File: config.mk
export PLATFORM = asap7
export DESIGN_NAME = residual_assembler_flat
export DESIGN_NICKNAME = d
export VERILOG_FILES = /design/src/rtl/flac_pkg.sv /design/src/rtl/residual_assembler_if.sv /design/src/rtl/residual_fifo.sv /design/src/rtl/residual_assembler.sv /design/src/flat_wrapper.sv
export SDC_FILE = /design/constraint.sdc
export NUM_CORES = 1
export LEC_CHECK = 0
export BUFFER_PORTS_ARGS = -buffer_cell BUFx2_ASAP7_75t_R
export CORE_ASPECT_RATIO = 0.75
export CORE_MARGIN = 1.5
export CORE_UTILIZATION = 60
export CORNER = TC
export CTS_CLUSTER_SIZE = 20
export DETAILED_ROUTE_END_ITERATION = 8
export PLACE_DENSITY = 0.85
export SYNTH_ARGS = -nofsm -noshare
export SYNTH_HDL_FRONTEND = slang
export SYNTH_HIERARCHICAL = 1
export SYNTH_MINIMUM_KEEP_SIZE = 0
export SYNTH_SLANG_ARGS = --single-unit
File: constraint.sdc
# times in ps, capacitances in fF
create_clock -name iClk -period 960 [get_ports iClk]
set_input_delay 288 -clock iClk [delete_from_list [all_inputs] [get_ports iClk]]
set_output_delay 288 -clock iClk [all_outputs]
set_load 2 [all_outputs]
File: src/rtl/flac_pkg.sv
// Shared widths, constants and helpers for the FLAC residual path.
package flac_pkg;
    localparam int unsigned RES_W  = 32;
    localparam int unsigned MSB_W  = 16;
    localparam int unsigned LSB_W  = 16;
    localparam int unsigned RICE_W = 4;
    localparam int unsigned CNT_W  = 16;

    localparam logic [RICE_W-1:0] RICE_ESCAPE = 4'hF;

    // Zigzag decode: even u -> u/2, odd u -> -(u+1)/2.
    function automatic logic signed [RES_W-1:0] unzigzag(input logic [RES_W-1:0] u);
        return signed'((u >> 1) ^ {RES_W{u[0]}});
    endfunction
endpackage

File: src/rtl/residual_assembler_if.sv
// Decoder-strobe input and valid/ready residual output of the residual assembler.
interface residual_assembler_if;
    import flac_pkg::*;

    logic                    iDone;
    logic [MSB_W-1:0]        iMSB;
    logic [LSB_W-1:0]        iLSB;
    logic [RICE_W-1:0]       iRiceParam;
    logic signed [RES_W-1:0] oResidual;
    logic                    oValid;
    logic                    iReady;

    modport master (output iDone, iMSB, iLSB, iRiceParam, iReady,
                    input  oResidual, oValid);
    modport slave  (input  iDone, iMSB, iLSB, iRiceParam, iReady,
                    output oResidual, oValid);
endinterface

File: src/rtl/residual_fifo.sv
// Show-ahead synchronous FIFO; a push while full is accepted only if a pop frees a slot.
module residual_fifo #(
    parameter int unsigned DEPTH = 8,
    parameter int unsigned WIDTH = 32
) (
    input  logic             iClk,
    input  logic             iRst,
    input  logic             push,
    input  logic             pop,
    input  logic [WIDTH-1:0] din,
    output logic [WIDTH-1:0] dout,
    output logic             full,
    output logic             empty
);
    localparam int unsigned AW = $clog2(DEPTH);
    localparam int unsigned PW = AW + 1;

    logic [PW-1:0]    wr_ptr_q, wr_ptr_d, rd_ptr_q, rd_ptr_d;
    logic [WIDTH-1:0] mem_q [DEPTH];
    logic             wr_en_c, rd_en_c;

    assign empty   = (wr_ptr_q == rd_ptr_q);
    assign full    = (wr_ptr_q[AW] != rd_ptr_q[AW]) && (wr_ptr_q[AW-1:0] == rd_ptr_q[AW-1:0]);
    assign rd_en_c = pop && !empty;
    assign wr_en_c = push && (!full || rd_en_c);
    assign dout    = mem_q[rd_ptr_q[AW-1:0]];

    always_comb begin
        wr_ptr_d = wr_ptr_q;
        rd_ptr_d = rd_ptr_q;
        if (wr_en_c) wr_ptr_d = wr_ptr_q + PW'(1);
        if (rd_en_c) rd_ptr_d = rd_ptr_q + PW'(1);
    end

    always_ff @(posedge iClk) begin
        if (iRst) begin
            wr_ptr_q <= '0;
            rd_ptr_q <= '0;
        end else begin
            wr_ptr_q <= wr_ptr_d;
            rd_ptr_q <= rd_ptr_d;
        end
    end

    // Storage is not reset; the pointers alone define what is valid.
    always_ff @(posedge iClk) begin
        if (wr_en_c) mem_q[wr_ptr_q[AW-1:0]] <= din;
    end
endmodule

File: src/rtl/residual_assembler.sv
// Folds Rice (MSB, LSB, k) triples, un-zigzags them into signed residuals and buffers them,
// tracking the per-subframe residual count and sticky overflow/escape flags.
module residual_assembler #(
    parameter int unsigned DEPTH = 8,
    parameter int unsigned RES_W = 32
) (
    input  logic                       iClk,
    input  logic                       iRst,
    input  logic [15:0]                iBlockSize,
    input  logic [3:0]                 iPredictorOrder,
    residual_assembler_if.slave        bus,
    output logic [15:0]                oCount,
    output logic                       oFrameDone,
    output logic                       oOverflow,
    output logic                       oEscape
);
    import flac_pkg::*;

    logic [CNT_W-1:0] expected_q, expected_d, count_q, count_d;
    logic             s1_valid_q, s1_valid_d, s2_valid_q, s2_valid_d;
    logic [RES_W-1:0] u_q, u_d, r_q, r_d;
    logic             overflow_q, overflow_d, escape_q, escape_d;

    logic             at_limit_c, accept_c, pop_c, drop_c;
    logic             fifo_full, fifo_empty;
    logic [RES_W-1:0] mask_c, fold_c, fifo_dout;

    assign at_limit_c = (count_q == expected_q);
    assign accept_c   = bus.iDone && !at_limit_c;
    assign pop_c      = !fifo_empty && bus.iReady;
    assign drop_c     = s2_valid_q && fifo_full && !pop_c;

    // Only the low k bits of the remainder take part in the fold.
    assign mask_c = (RES_W'(1) << bus.iRiceParam) - RES_W'(1);
    assign fold_c = (RES_W'(bus.iMSB) << bus.iRiceParam) | (RES_W'(bus.iLSB) & mask_c);

    always_comb begin
        expected_d = expected_q;
        count_d    = count_q;
        s1_valid_d = accept_c;
        s2_valid_d = s1_valid_q;
        u_d        = u_q;
        r_d        = r_q;
        overflow_d = overflow_q;
        escape_d   = escape_q;
        if (accept_c) begin
            u_d     = fold_c;
            count_d = count_q + CNT_W'(1);
            if (bus.iRiceParam == RICE_ESCAPE) escape_d = 1'b1;
        end
        if (bus.iDone && at_limit_c) overflow_d = 1'b1;
        if (s1_valid_q) r_d = RES_W'(unzigzag(u_q));
        if (drop_c) overflow_d = 1'b1;
    end

    // Reset also captures the residual budget for the coming subframe.
    always_ff @(posedge iClk) begin
        if (iRst) begin
            expected_q <= iBlockSize - CNT_W'(iPredictorOrder);
            count_q    <= '0;
            s1_valid_q <= 1'b0;
            s2_valid_q <= 1'b0;
            u_q        <= '0;
            r_q        <= '0;
            overflow_q <= 1'b0;
            escape_q   <= 1'b0;
        end else begin
            expected_q <= expected_d;
            count_q    <= count_d;
            s1_valid_q <= s1_valid_d;
            s2_valid_q <= s2_valid_d;
            u_q        <= u_d;
            r_q        <= r_d;
            overflow_q <= overflow_d;
            escape_q   <= escape_d;
        end
    end

    residual_fifo #(.DEPTH(DEPTH), .WIDTH(RES_W)) u_fifo (
        .iClk  (iClk),
        .iRst  (iRst),
        .push  (s2_valid_q),
        .pop   (pop_c),
        .din   (r_q),
        .dout  (fifo_dout),
        .full  (fifo_full),
        .empty (fifo_empty)
    );

    assign bus.oResidual = signed'(fifo_dout);
    assign bus.oValid    = !fifo_empty;
    assign oCount        = count_q;
    assign oOverflow     = overflow_q;
    assign oEscape       = escape_q;
    assign oFrameDone    = at_limit_c && fifo_empty && !s1_valid_q && !s2_valid_q;
endmodule

File: src/flat_wrapper.sv
// flat-port wrapper written by rule: the top's interface ports become plain ports
module residual_assembler_flat import flac_pkg::*;
#(
    parameter int unsigned DEPTH = 8,
    parameter int unsigned RES_W = 32
)
  (iClk, iRst, iBlockSize, iPredictorOrder, oCount, oFrameDone, oOverflow, oEscape, bus_iDone, bus_iMSB, bus_iLSB, bus_iRiceParam, bus_iReady, bus_oResidual, bus_oValid);
  residual_assembler_if bus_i ();
  input  logic iClk;
  input  logic iRst;
  input  logic [15:0] iBlockSize;
  input  logic [3:0] iPredictorOrder;
  output logic [15:0] oCount;
  output logic oFrameDone;
  output logic oOverflow;
  output logic oEscape;
  input wire logic [$bits(bus_i.iDone)-1:0] bus_iDone;
  input wire logic [$bits(bus_i.iMSB)-1:0] bus_iMSB;
  input wire logic [$bits(bus_i.iLSB)-1:0] bus_iLSB;
  input wire logic [$bits(bus_i.iRiceParam)-1:0] bus_iRiceParam;
  input wire logic [$bits(bus_i.iReady)-1:0] bus_iReady;
  output wire logic [$bits(bus_i.oResidual)-1:0] bus_oResidual;
  output wire logic [$bits(bus_i.oValid)-1:0] bus_oValid;
  assign bus_i.iDone = bus_iDone;
  assign bus_i.iMSB = bus_iMSB;
  assign bus_i.iLSB = bus_iLSB;
  assign bus_i.iRiceParam = bus_iRiceParam;
  assign bus_i.iReady = bus_iReady;
  assign bus_oResidual = bus_i.oResidual;
  assign bus_oValid = bus_i.oValid;
  residual_assembler #(.DEPTH(DEPTH), .RES_W(RES_W)) u_core (.iClk(iClk), .iRst(iRst), .iBlockSize(iBlockSize), .iPredictorOrder(iPredictorOrder), .bus(bus_i), .oCount(oCount), .oFrameDone(oFrameDone), .oOverflow(oOverflow), .oEscape(oEscape));
endmodule
==> results of run 1 <==
-- metal layers --
metal  up-vias  global-route usage, %
M2       10600                   28.0
M1        7602                      -
M3        1425                   23.5
M5           0                   1.94
M7           -                      0
M4         174                   2.11
M6           0                      0
-- report_power, final --
group	internal, W	switching (W)	leakage [nW]
Sequential	0.000479	0.0000131	80.9
Clock	0.000162	0.000156	11.7
Combinational	0.0000679	0.0000606	186
-- worst max-delay path: stages (launching register included) --
cell and delay (ps):
DFFHQNx3 100, BUFx10 51, BUFx24 46, OA211x2 68, OR3x1 31, OA21x2 20, BUFx2 23
-- registers in the layout, summed over array words and instances (netlist names), named ones only --
name,flops
u_core/oEscape,1
u_core/s1_valid_q,1
u_core/s2_valid_q,1
u_core/expected_d,16
u_core/oOverflow,1
u_core/r_q,31
u_core/u_fifo/rd_ptr_q,4
u_core/u_fifo/wr_ptr_q,4
u_core/oCount,16
u_core/u_q,31
u_core/u_fifo/mem_q,256
-- cells by family (layout without fill, tap and decap cells) --
logic type	after synthesis	after routing	synth area share [%]
xor gates and xnor gates	69	69	3.99
DFF	365	365	38.4
and+or+nand+nor	635	635	20.3
AOI/OAI and AO/OA	683	683	25.7
adders and majority gates	4	4	0.215
buffers and inverters	528	514	11.4
-- placed cells by master, fill, tap and decap left out, drive strengths merged --
| master | instances |
|---|---|
| FA | 1 |
| AO32 | 2 |
| AO221 | 4 |
| XNOR2 | 25 |
| AOI22 | 3 |
| OR4 | 11 |
| AOI211 | 11 |
| OAI21 | 28 |
| AND3 | 274 |
| OA211 | 173 |
| AND5 | 2 |
| OR3 | 58 |
| NAND2 | 173 |
| AO21 | 358 |
| OA222 | 1 |
| MAJ | 3 |
| AOI221 | 3 |
| OAI22 | 1 |
| NOR2 | 58 |
| OR5 | 6 |
| AO31 | 3 |
| DFFHQN | 365 |
| AO211 | 2 |
| AND4 | 14 |
| AO22 | 8 |
| INV | 347 |
| AND2 | 28 |
| CKINVDC | 1 |
| XOR2 | 44 |
| BUF | 166 |
| OR2 | 11 |
| AOI21 | 20 |
| OA21 | 65 |
| OA33 | 1 |
-- how the worst max path moves through the flow --
stage	start	to	slack, ps	depth (start not counted)
after floorplan	flop	bus_oResidual[11]	425	7
after global placement	bus_iReady	u_core/u_fifo/wr_ptr_q[0]	228	7
after global routing	flop	bus_oResidual[9]	161	5
after CTS	flop	bus_oResidual[9]	184	5
after detailed placement	bus_iReady	u_core/u_fifo/wr_ptr_q[0]	228	7
final	flop	bus_oResidual[1]	171	6
-- layout make-up --
class | instances | area, µm² | area share (%)
clock buffers | 30 | 7.45 | 2.62
clock inverters | 1 | 0.379 | 0.134
inverters | 347 | 15.2 | 5.35
multi-input cells | 1391 | 140 | 49.2
flip-flops and latches | 365 | 107 | 37.5
well taps | 136 | 3.97 | 1.40
repair buffers | 136 | 10.8 | 3.81
-- metrics by stage --
| step | cell area [µm²] | power, W |
|---|---|---|
| after global placement | 276 | 0.000632 |
| after global routing | 284 | 0.000956 |
| final | 284 | 0.000938 |
| after detailed placement | 276 | 0.000634 |
| after floorplan | 278 | 0.000611 |
| after CTS | 283 | 0.000938 |
==> metrics, run 1 <==
Routed Antenna Nets 0; CTS resizes 0; placed cells 2,374; Max IR drop VDD 1560 µV; first-pass GRT wire length roughly 9100 µm; CP endpoint kind output port; cts hold-fix bufs 0; I/O pin total 112; Die Footprint roughly 600 µm²; Die H 21.6 µm; Congestion Overflow GR 0; row count 68; Crit Reg-Reg Endpoint u_core/u_fifo/wr_ptr_q[0]; crit path max fanout 103; ys flop type DFFHQNx1; ranking of synthesized cells by area DFFHQNx1, AO21x1, AND3x1; Final Non-Filler Cells between 2,000 and 2,500; pin count of the biggest net entering global routing approximately 140; hold path cells 1; final core utilization slightly above 60%; CORE AREA 455 µm²; fmax between 1 and 1.5 GHz; M2 wire length 2100 µm; Worst Max-Slew Pin Slew between 200 and 300 ps; most frequent cell after synthesis DFFHQNx1; fill cell count ~2,200; post-layout min period about 800 ps; CTS root buf BUFx8; DR pass1 iterations 6; hold wc startpoint u_core/expected_d[6]; Vias per Instance ~8; Num CTS Buffers 22; diodes inserted 0; Hold Path Class reg2reg; HPWL after DPL ~3600 µm; routed len/inst between 2 and 2.5 µm; final hold slack 59.7 ps; TritonCTS clock tree done; area added between synthesis and finish 2.27%; Setup WS pre-CTS 228 ps; clk buf depth 3; worst path required time 672 ps; share of post-route cells with drive strength above 1 between 20 and 30%; # DRC 0; Max Cap Viol 0; most frequent cells after synthesis DFFHQNx1, INVx1, AO21x1; min setup slack post-route around 170 ps; GRT Util Overall a little under an eighth; Ys Warns 34; die width approximately 28 µm; outcome finished, final reports clean; Mapped Nets between 2,000 and 2,500; final period utilization ~80%; final hold violations 0; IO buf count 110; Relative slew margins roughly 18%; crit start category flop; M4 routed WL between 700 and 800 µm; Final setup viols 0; Reg2Reg Launch Point u_core/u_fifo/wr_ptr_q[1]; Hold EP u_core/expected_d[6]; vias in the first global route between 15,000 and 20,000; Post-CTS Setup Repair Bufs 0; post-synthesis register bit count roughly 370; Slew Limit Fails 0; Final nets around 2,300; vias post-DR approximately 20,000; sequential share of the synthesized area about two fifths; reg2reg setup slack between 200 and 300 ps; total negative slack 0 ps; CTS H-tree depth 1; Clock transition at path regs 17 ps; global placer's final weighted congestion around 0.57; routed length on M3 about 2900 µm; PD cells between 3000 and 4000 mW/mm²; Synth cell types 42; worst skew pair latency 94 ps; Gate Count Post-Synth between 2,000 and 2,500; Syn Area/Cell 0.122 µm²; final WL 5890 µm; Worst Skew 10.4 ps; leading area contributor after synthesis DFFHQNx1; initial core utilization between 60% and 70%; Post-Syn Area approximately 280 µm²; Clock Sinks around 370; drt initial violations between 600 and 700; RSZ-0062 raised after global routing no; max layer used M5; critical path class reg2out; reg2reg path depth 10; Worst Path Arrival approximately 500 ps; Synth top area share 38.4%; fraction of registers with async set/reset 0%; P_leak ~280 nW
Note: power is estimated with default switching activity, not from simulation.
==> inputs of run 2 (changes only) <==
- clock period: 960 -> 730 ps (I/O delays scaled with it)
==> run 2 against run 1 <==
- via count about the same
- die area is the same
- power grew 32%
- combinational power is 31% higher
- non-clock buffer count is 4 higher
- setup slack worse by 150 ps
- first-iteration DRC count is 16% higher
- utilization is 0.17 points higher
- largest power group unchanged
==> metrics, run 2 (same netlist as run 1, synthesis figures left out) <==
vias post-DR 19,800 (about the same); TritonCTS clock tree done (unchanged); Worst Path Arrival 491 ps (was 501 ps); Final nets 2,328 (was 2,324); diodes inserted 0 (unchanged); Congestion Overflow GR 0 (unchanged); Worst Skew 9.90 ps (was 10.4 ps); CTS resizes 0 (unchanged); cts hold-fix bufs 0 (unchanged); routed len/inst 2.42 µm (was 2.45 µm); Max IR drop VDD 1820 µV (was 1560 µV); M4 Usage GRT 2.34% (was 2.11%); area added between synthesis and finish 2.55% (was 2.27%); P_leak 281 nW (was 279 nW); Clock transition at path regs 16 ps (was 17 ps); number of flip-flops in the largest register 256 (unchanged); layer with the highest usage M2 (unchanged); critical path class reg2out (unchanged); PD cells 4350 mW/mm² (was 3310 mW/mm²); final hold violations 0 (unchanged); commonest non-fill, non-tap cell in the layout DFFHQNx1 (unchanged); Num CTS Buffers 22 (unchanged); GRT Util Overall 11.3% (was 11.5%); Post-CTS Setup Repair Bufs 0 (unchanged); fmax 1.41 GHz; Worst Max-Slew Pin Slew 276 ps (was 264 ps); first-pass GRT wire length 8940 µm (was 9090 µm); Hold Path Class reg2reg (unchanged); CTS root buf BUFx8 (unchanged); worst skew pair latency 93 ps (was 94 ps); crit path max fanout 108 (was 103); Max Cap Viol 0 (unchanged); crit start category flop (unchanged); DR pass1 iterations 4 (was 6); # DRC 0 (unchanged); Relative slew margins 13.9% (was 17.6%); RSZ-0062 raised after global routing no (unchanged); Die H 21.6 µm (unchanged); M3 usage in global routing 22.7% (was 23.5%); Routed Antenna Nets 0 (unchanged); total negative slack 0 ps (unchanged); Slew Limit Fails 0 (unchanged); CP endpoint kind output port (unchanged); Reg area 107 µm² (unchanged); fill cell count 2,220 (was 2,246); initial core utilization 61.0% (unchanged); Internal 0.000936 W (was 0.000708 W); outcome finished, final reports clean (unchanged); share of post-route cells with drive strength above 1 27.5% (was 27.3%); Final setup viols 0 (unchanged); clk buf depth 3 (unchanged); area of the multi-input gates 140 µm² (unchanged); worst path required time 511 ps (was 672 ps); commonest non-fill, non-tap cells in the layout DFFHQNx1, INVx1, AO21x1 (unchanged); global placer's final weighted congestion 0.571 (was 0.567); clock power share 34.1% (was 33.8%); row count 68 (unchanged); final WL 5840 µm (was 5890 µm); IO buf count 110 (unchanged); Comb pwr share 13.7% (about the same); Vias per Instance 8.21 (was 8.24); I/O pin total 112 (unchanged); Die Footprint 602 µm² (unchanged); M2 Use GR 27.9% (was 28.0%); Clock Sinks 365 (unchanged); Sw Pwr 0.000301 W (was 0.000229 W); CORE AREA 455 µm² (unchanged); Switching Fraction 24.4% (about the same); post-layout min period 710 ps; drt initial violations 727 (was 626); HPWL after DPL 3620 µm (was 3600 µm); Flop pwr share 52.3% (was 52.4%); CTS H-tree depth 1 (unchanged); Final Power 0.00124 W (was 0.000938 W); die width 27.8 µm (unchanged); final period utilization 97.2%; pin count of the biggest net entering global routing 152 (was 144); vias in the first global route 17,300 (was 17,700); reg2reg setup slack 141 ps (was 295 ps)
## run 2: layer usage
metal | part of all wire (%) | vias to the layer above | wire (µm)
M7 | 0 | - | 0
M6 | 0 | 0 | 0
M5 | 3.4 | 2 | 197
M4 | 14 | 184 | 814
M3 | 48 | 1518 | 2790
M2 | 35 | 10500 | 2040
M1 | - | 7613 | -
## run 2: worst paths after layout
path	to	start	cells past startpoint
hold / removal	u_core/expected_d[8]	u_core/expected_d[8]	1
setup reg to reg	u_core/u_fifo/mem_q[4][28]	u_core/u_fifo/wr_ptr_q[1]	10
setup / recovery	bus_oResidual[28]	flop	5
hold reg to reg	u_core/expected_d[8]	u_core/expected_d[8]	1
## run 2: area by class of cell
class                   instances  share of cell area [%]
repair buffers                140                    4.01
well taps                     136                    1.39
clock inverters                 1                   0.113
flip-flops and latches        365                    37.4
clock buffers                  33                    2.71
multi-input cells            1391                    49.0
inverters                     347                    5.34
## run 2: worst max-delay path, stage by stage, from the launching register on
cell and delay [ps]:
DFFHQNx3 96, BUFx6f 48, OA211x2 99, OR3x1 33
OA21x2 20, BUFx2 22
## run 2: power by group through the flow
| stage | logic, W | clock network (W) | registers (W) |
|---|---|---|---|
| after floorplan | 0.000140 | 0 | 0.000663 |
| after global placement | 0.000166 | 0 | 0.000666 |
| after detailed placement | 0.000168 | 0 | 0.000666 |
| after CTS | 0.000169 | 0.000421 | 0.000648 |
| after global routing | 0.000177 | 0.000437 | 0.000647 |
| final | 0.000169 | 0.000422 | 0.000647 |
## run 2: through the flow
stage | cell area, µm² | hold slack, ps | std cells | util (%) | setup WS, ps
5_1_grt | 285 | 60.0 | 2413 | 62.5 | 24.1
6_report | 285 | 58.6 | 2413 | 62.5 | 20.5
4_1_cts | 284 | 58.4 | 2412 | 62.4 | 55.6
3_3_place_gp | 276 | 56.7 | 2378 | 60.7 | 112
3_5_place_dp | 276 | 58.0 | 2378 | 60.7 | 108
2_1_floorplan | 278 | 52.6 | 2284 | - | 264
==> inputs of run 3 (changes only) <==
- CORE_ASPECT_RATIO: 0.75 -> 1.25
- CTS_CLUSTER_SIZE: 20 -> 14
==> run 3 against run 2 <==
- combinational power about the same
- cell area up 1.2%
- register-to-register slack got worse by 32 ps
- sequential cell count unchanged
- critical endpoint is now bus_oResidual[2]
- clock power rose by 21%
- the run now ends with slew limit unresolved
- utilization up 0.50 points
==> metrics, run 3 (same netlist as run 1, synthesis figures left out) <==
CTS root buf BUFx8 (unchanged); first-pass GRT wire length 8780 µm (was 8940 µm); P_leak 283 nW (was 281 nW); # DRC 0 (unchanged); Post-CTS Setup Repair Bufs 0 (unchanged); global placer's final weighted congestion 0.565 (was 0.571); final core utilization 63.0% (was 62.5%); Num CTS Buffers 30 (was 22); GRT Util Overall 10.7% (was 11.3%); Setup WS pre-CTS 130 ps (was 108 ps); Final nets 2,334 (was 2,328); Die H 27.0 µm (was 21.6 µm); diodes inserted 0 (unchanged); clk buf depth 3 (unchanged); crit start category flop (unchanged); Routed Antenna Nets 0 (unchanged); area added between synthesis and finish 3.76% (was 2.55%); post-layout min period 690 ps (was 710 ps); IO buf count 110 (unchanged); DR pass1 iterations 4 (unchanged); cts hold-fix bufs 0 (unchanged); critical path class reg2out (unchanged); CP endpoint kind output port (unchanged); initial core utilization 60.8% (was 61.0%); vias post-DR 19,400 (was 19,800); Max Cap Viol 0 (unchanged); Final setup viols 0 (unchanged); CTS H-tree depth 1 (unchanged); Worst Path Arrival 471 ps (was 491 ps); Max IR drop VDD 2560 µV (was 1820 µV); TritonCTS clock tree done (unchanged); Clock transition at path regs 15 ps (was 16 ps); Clock Sinks 365 (unchanged); worst skew pair latency 100 ps (was 93 ps); Buf/Inv on CP 2 (unchanged); worst path cell trace BUFx10 -> OA211x2 -> OR3x1 -> OA21x2 -> BUFx2 (was BUFx6f -> OA211x2 -> OR3x1 -> OA21x2 -> BUFx2); HPWL after DPL 3470 µm (was 3620 µm); Slew Limit Fails 30 (was 0); slowest CP cell OA211x2 (unchanged); final period utilization 94.5% (was 97.2%); commonest non-fill, non-tap cell in the layout DFFHQNx1 (unchanged); Vias per Instance 7.90 (was 8.21); final WL 5590 µm (was 5840 µm); share of post-route cells with drive strength above 1 27.7% (was 27.5%); M4 routed WL 639 µm (was 814 µm); routed length on M3 2900 µm (was 2790 µm); Crit path max-delay family compound AO/OA/AOI/OAI gates (unchanged); Worst Max-Slew Pin Slew 340 ps (was 276 ps); vias in the first global route 17,600 (was 17,300); CTS resizes 0 (unchanged); row count 88 (was 68); Die Footprint 601 µm² (was 602 µm²); number of flip-flops in the largest register 256 (unchanged); die width 22.2 µm (was 27.8 µm); CORE AREA 457 µm² (was 455 µm²); crit path max fanout 160 (was 108); drt initial violations 524 (was 727); routed len/inst 2.27 µm (was 2.42 µm); I/O pin total 112 (unchanged); PD cells 4610 mW/mm² (was 4350 mW/mm²); worst path required time 511 ps (about the same); outcome finished with violations (was finished, final reports clean); Relative slew margins -6.39% (was 13.9%); commonest non-fill, non-tap cells in the layout DFFHQNx1, INVx1, AO21x1 (unchanged); Hold Path Class reg2reg (unchanged); slowest stage delay, CP 89 ps (was 99 ps); failing checks slew limit; RSZ-0062 raised after global routing no (unchanged); pin count of the biggest net entering global routing 161 (was 152); M2 wire length 1960 µm (was 2040 µm); fmax 1.45 GHz (was 1.41 GHz); final hold violations 0 (unchanged); min setup slack post-route 40.2 ps (was 20.5 ps); Worst Skew 10.4 ps (was 9.90 ps); total negative slack 0 ps (unchanged); Congestion Overflow GR 0 (unchanged)
run 3: metal layers:
layer,vias to the layer above,global-route usage [%]
M1,7627,-
M3,1287,23.6
M6,0,0
M2,10400,24.2
M4,114,2.31
M7,-,0
M5,2,1.52
run 3: through the flow:
stage          hold slack [ps]  std cells  cell area, µm²  total power, W
2_1_floorplan             52.6       2284             278        0.000803
3_3_place_gp              54.6       2417             277        0.000830
3_5_place_dp              54.5       2417             277        0.000832
4_1_cts                   54.7       2461             288         0.00133
5_1_grt                   56.3       2461             288         0.00136
6_report                  54.9       2461             288         0.00133
run 3: area by class of cell:
type,count,area [µm²]
sequential,365,107
fill,2324,169
inverter,347,15.2
clock buffer,43,10.4
clock inverter,1,0.350
multi-input combinational,1391,140
timing repair buffer,138,10.9
tap,176,5.13
run 3: worst paths after layout:
| check | startpoint | endpoint | slack [ps] | cells past startpoint |
|---|---|---|---|---|
| setup reg to reg | u_core/u_fifo/rd_ptr_q[0] | u_core/u_fifo/mem_q[6][14] | 109 | 10 |
| hold / removal | u_core/expected_d[12] | u_core/expected_d[12] | 55 | 1 |
| hold reg to reg | u_core/expected_d[12] | u_core/expected_d[12] | 55 | 1 |
| setup / recovery | flop | bus_oResidual[2] | 40 | 5 |
run 3: power breakdown:
part / internal, W / switching (W)
registers: 0.000632 / 0.0000167
logic: 0.0000892 / 0.0000779
clock network: 0.000293 / 0.000218
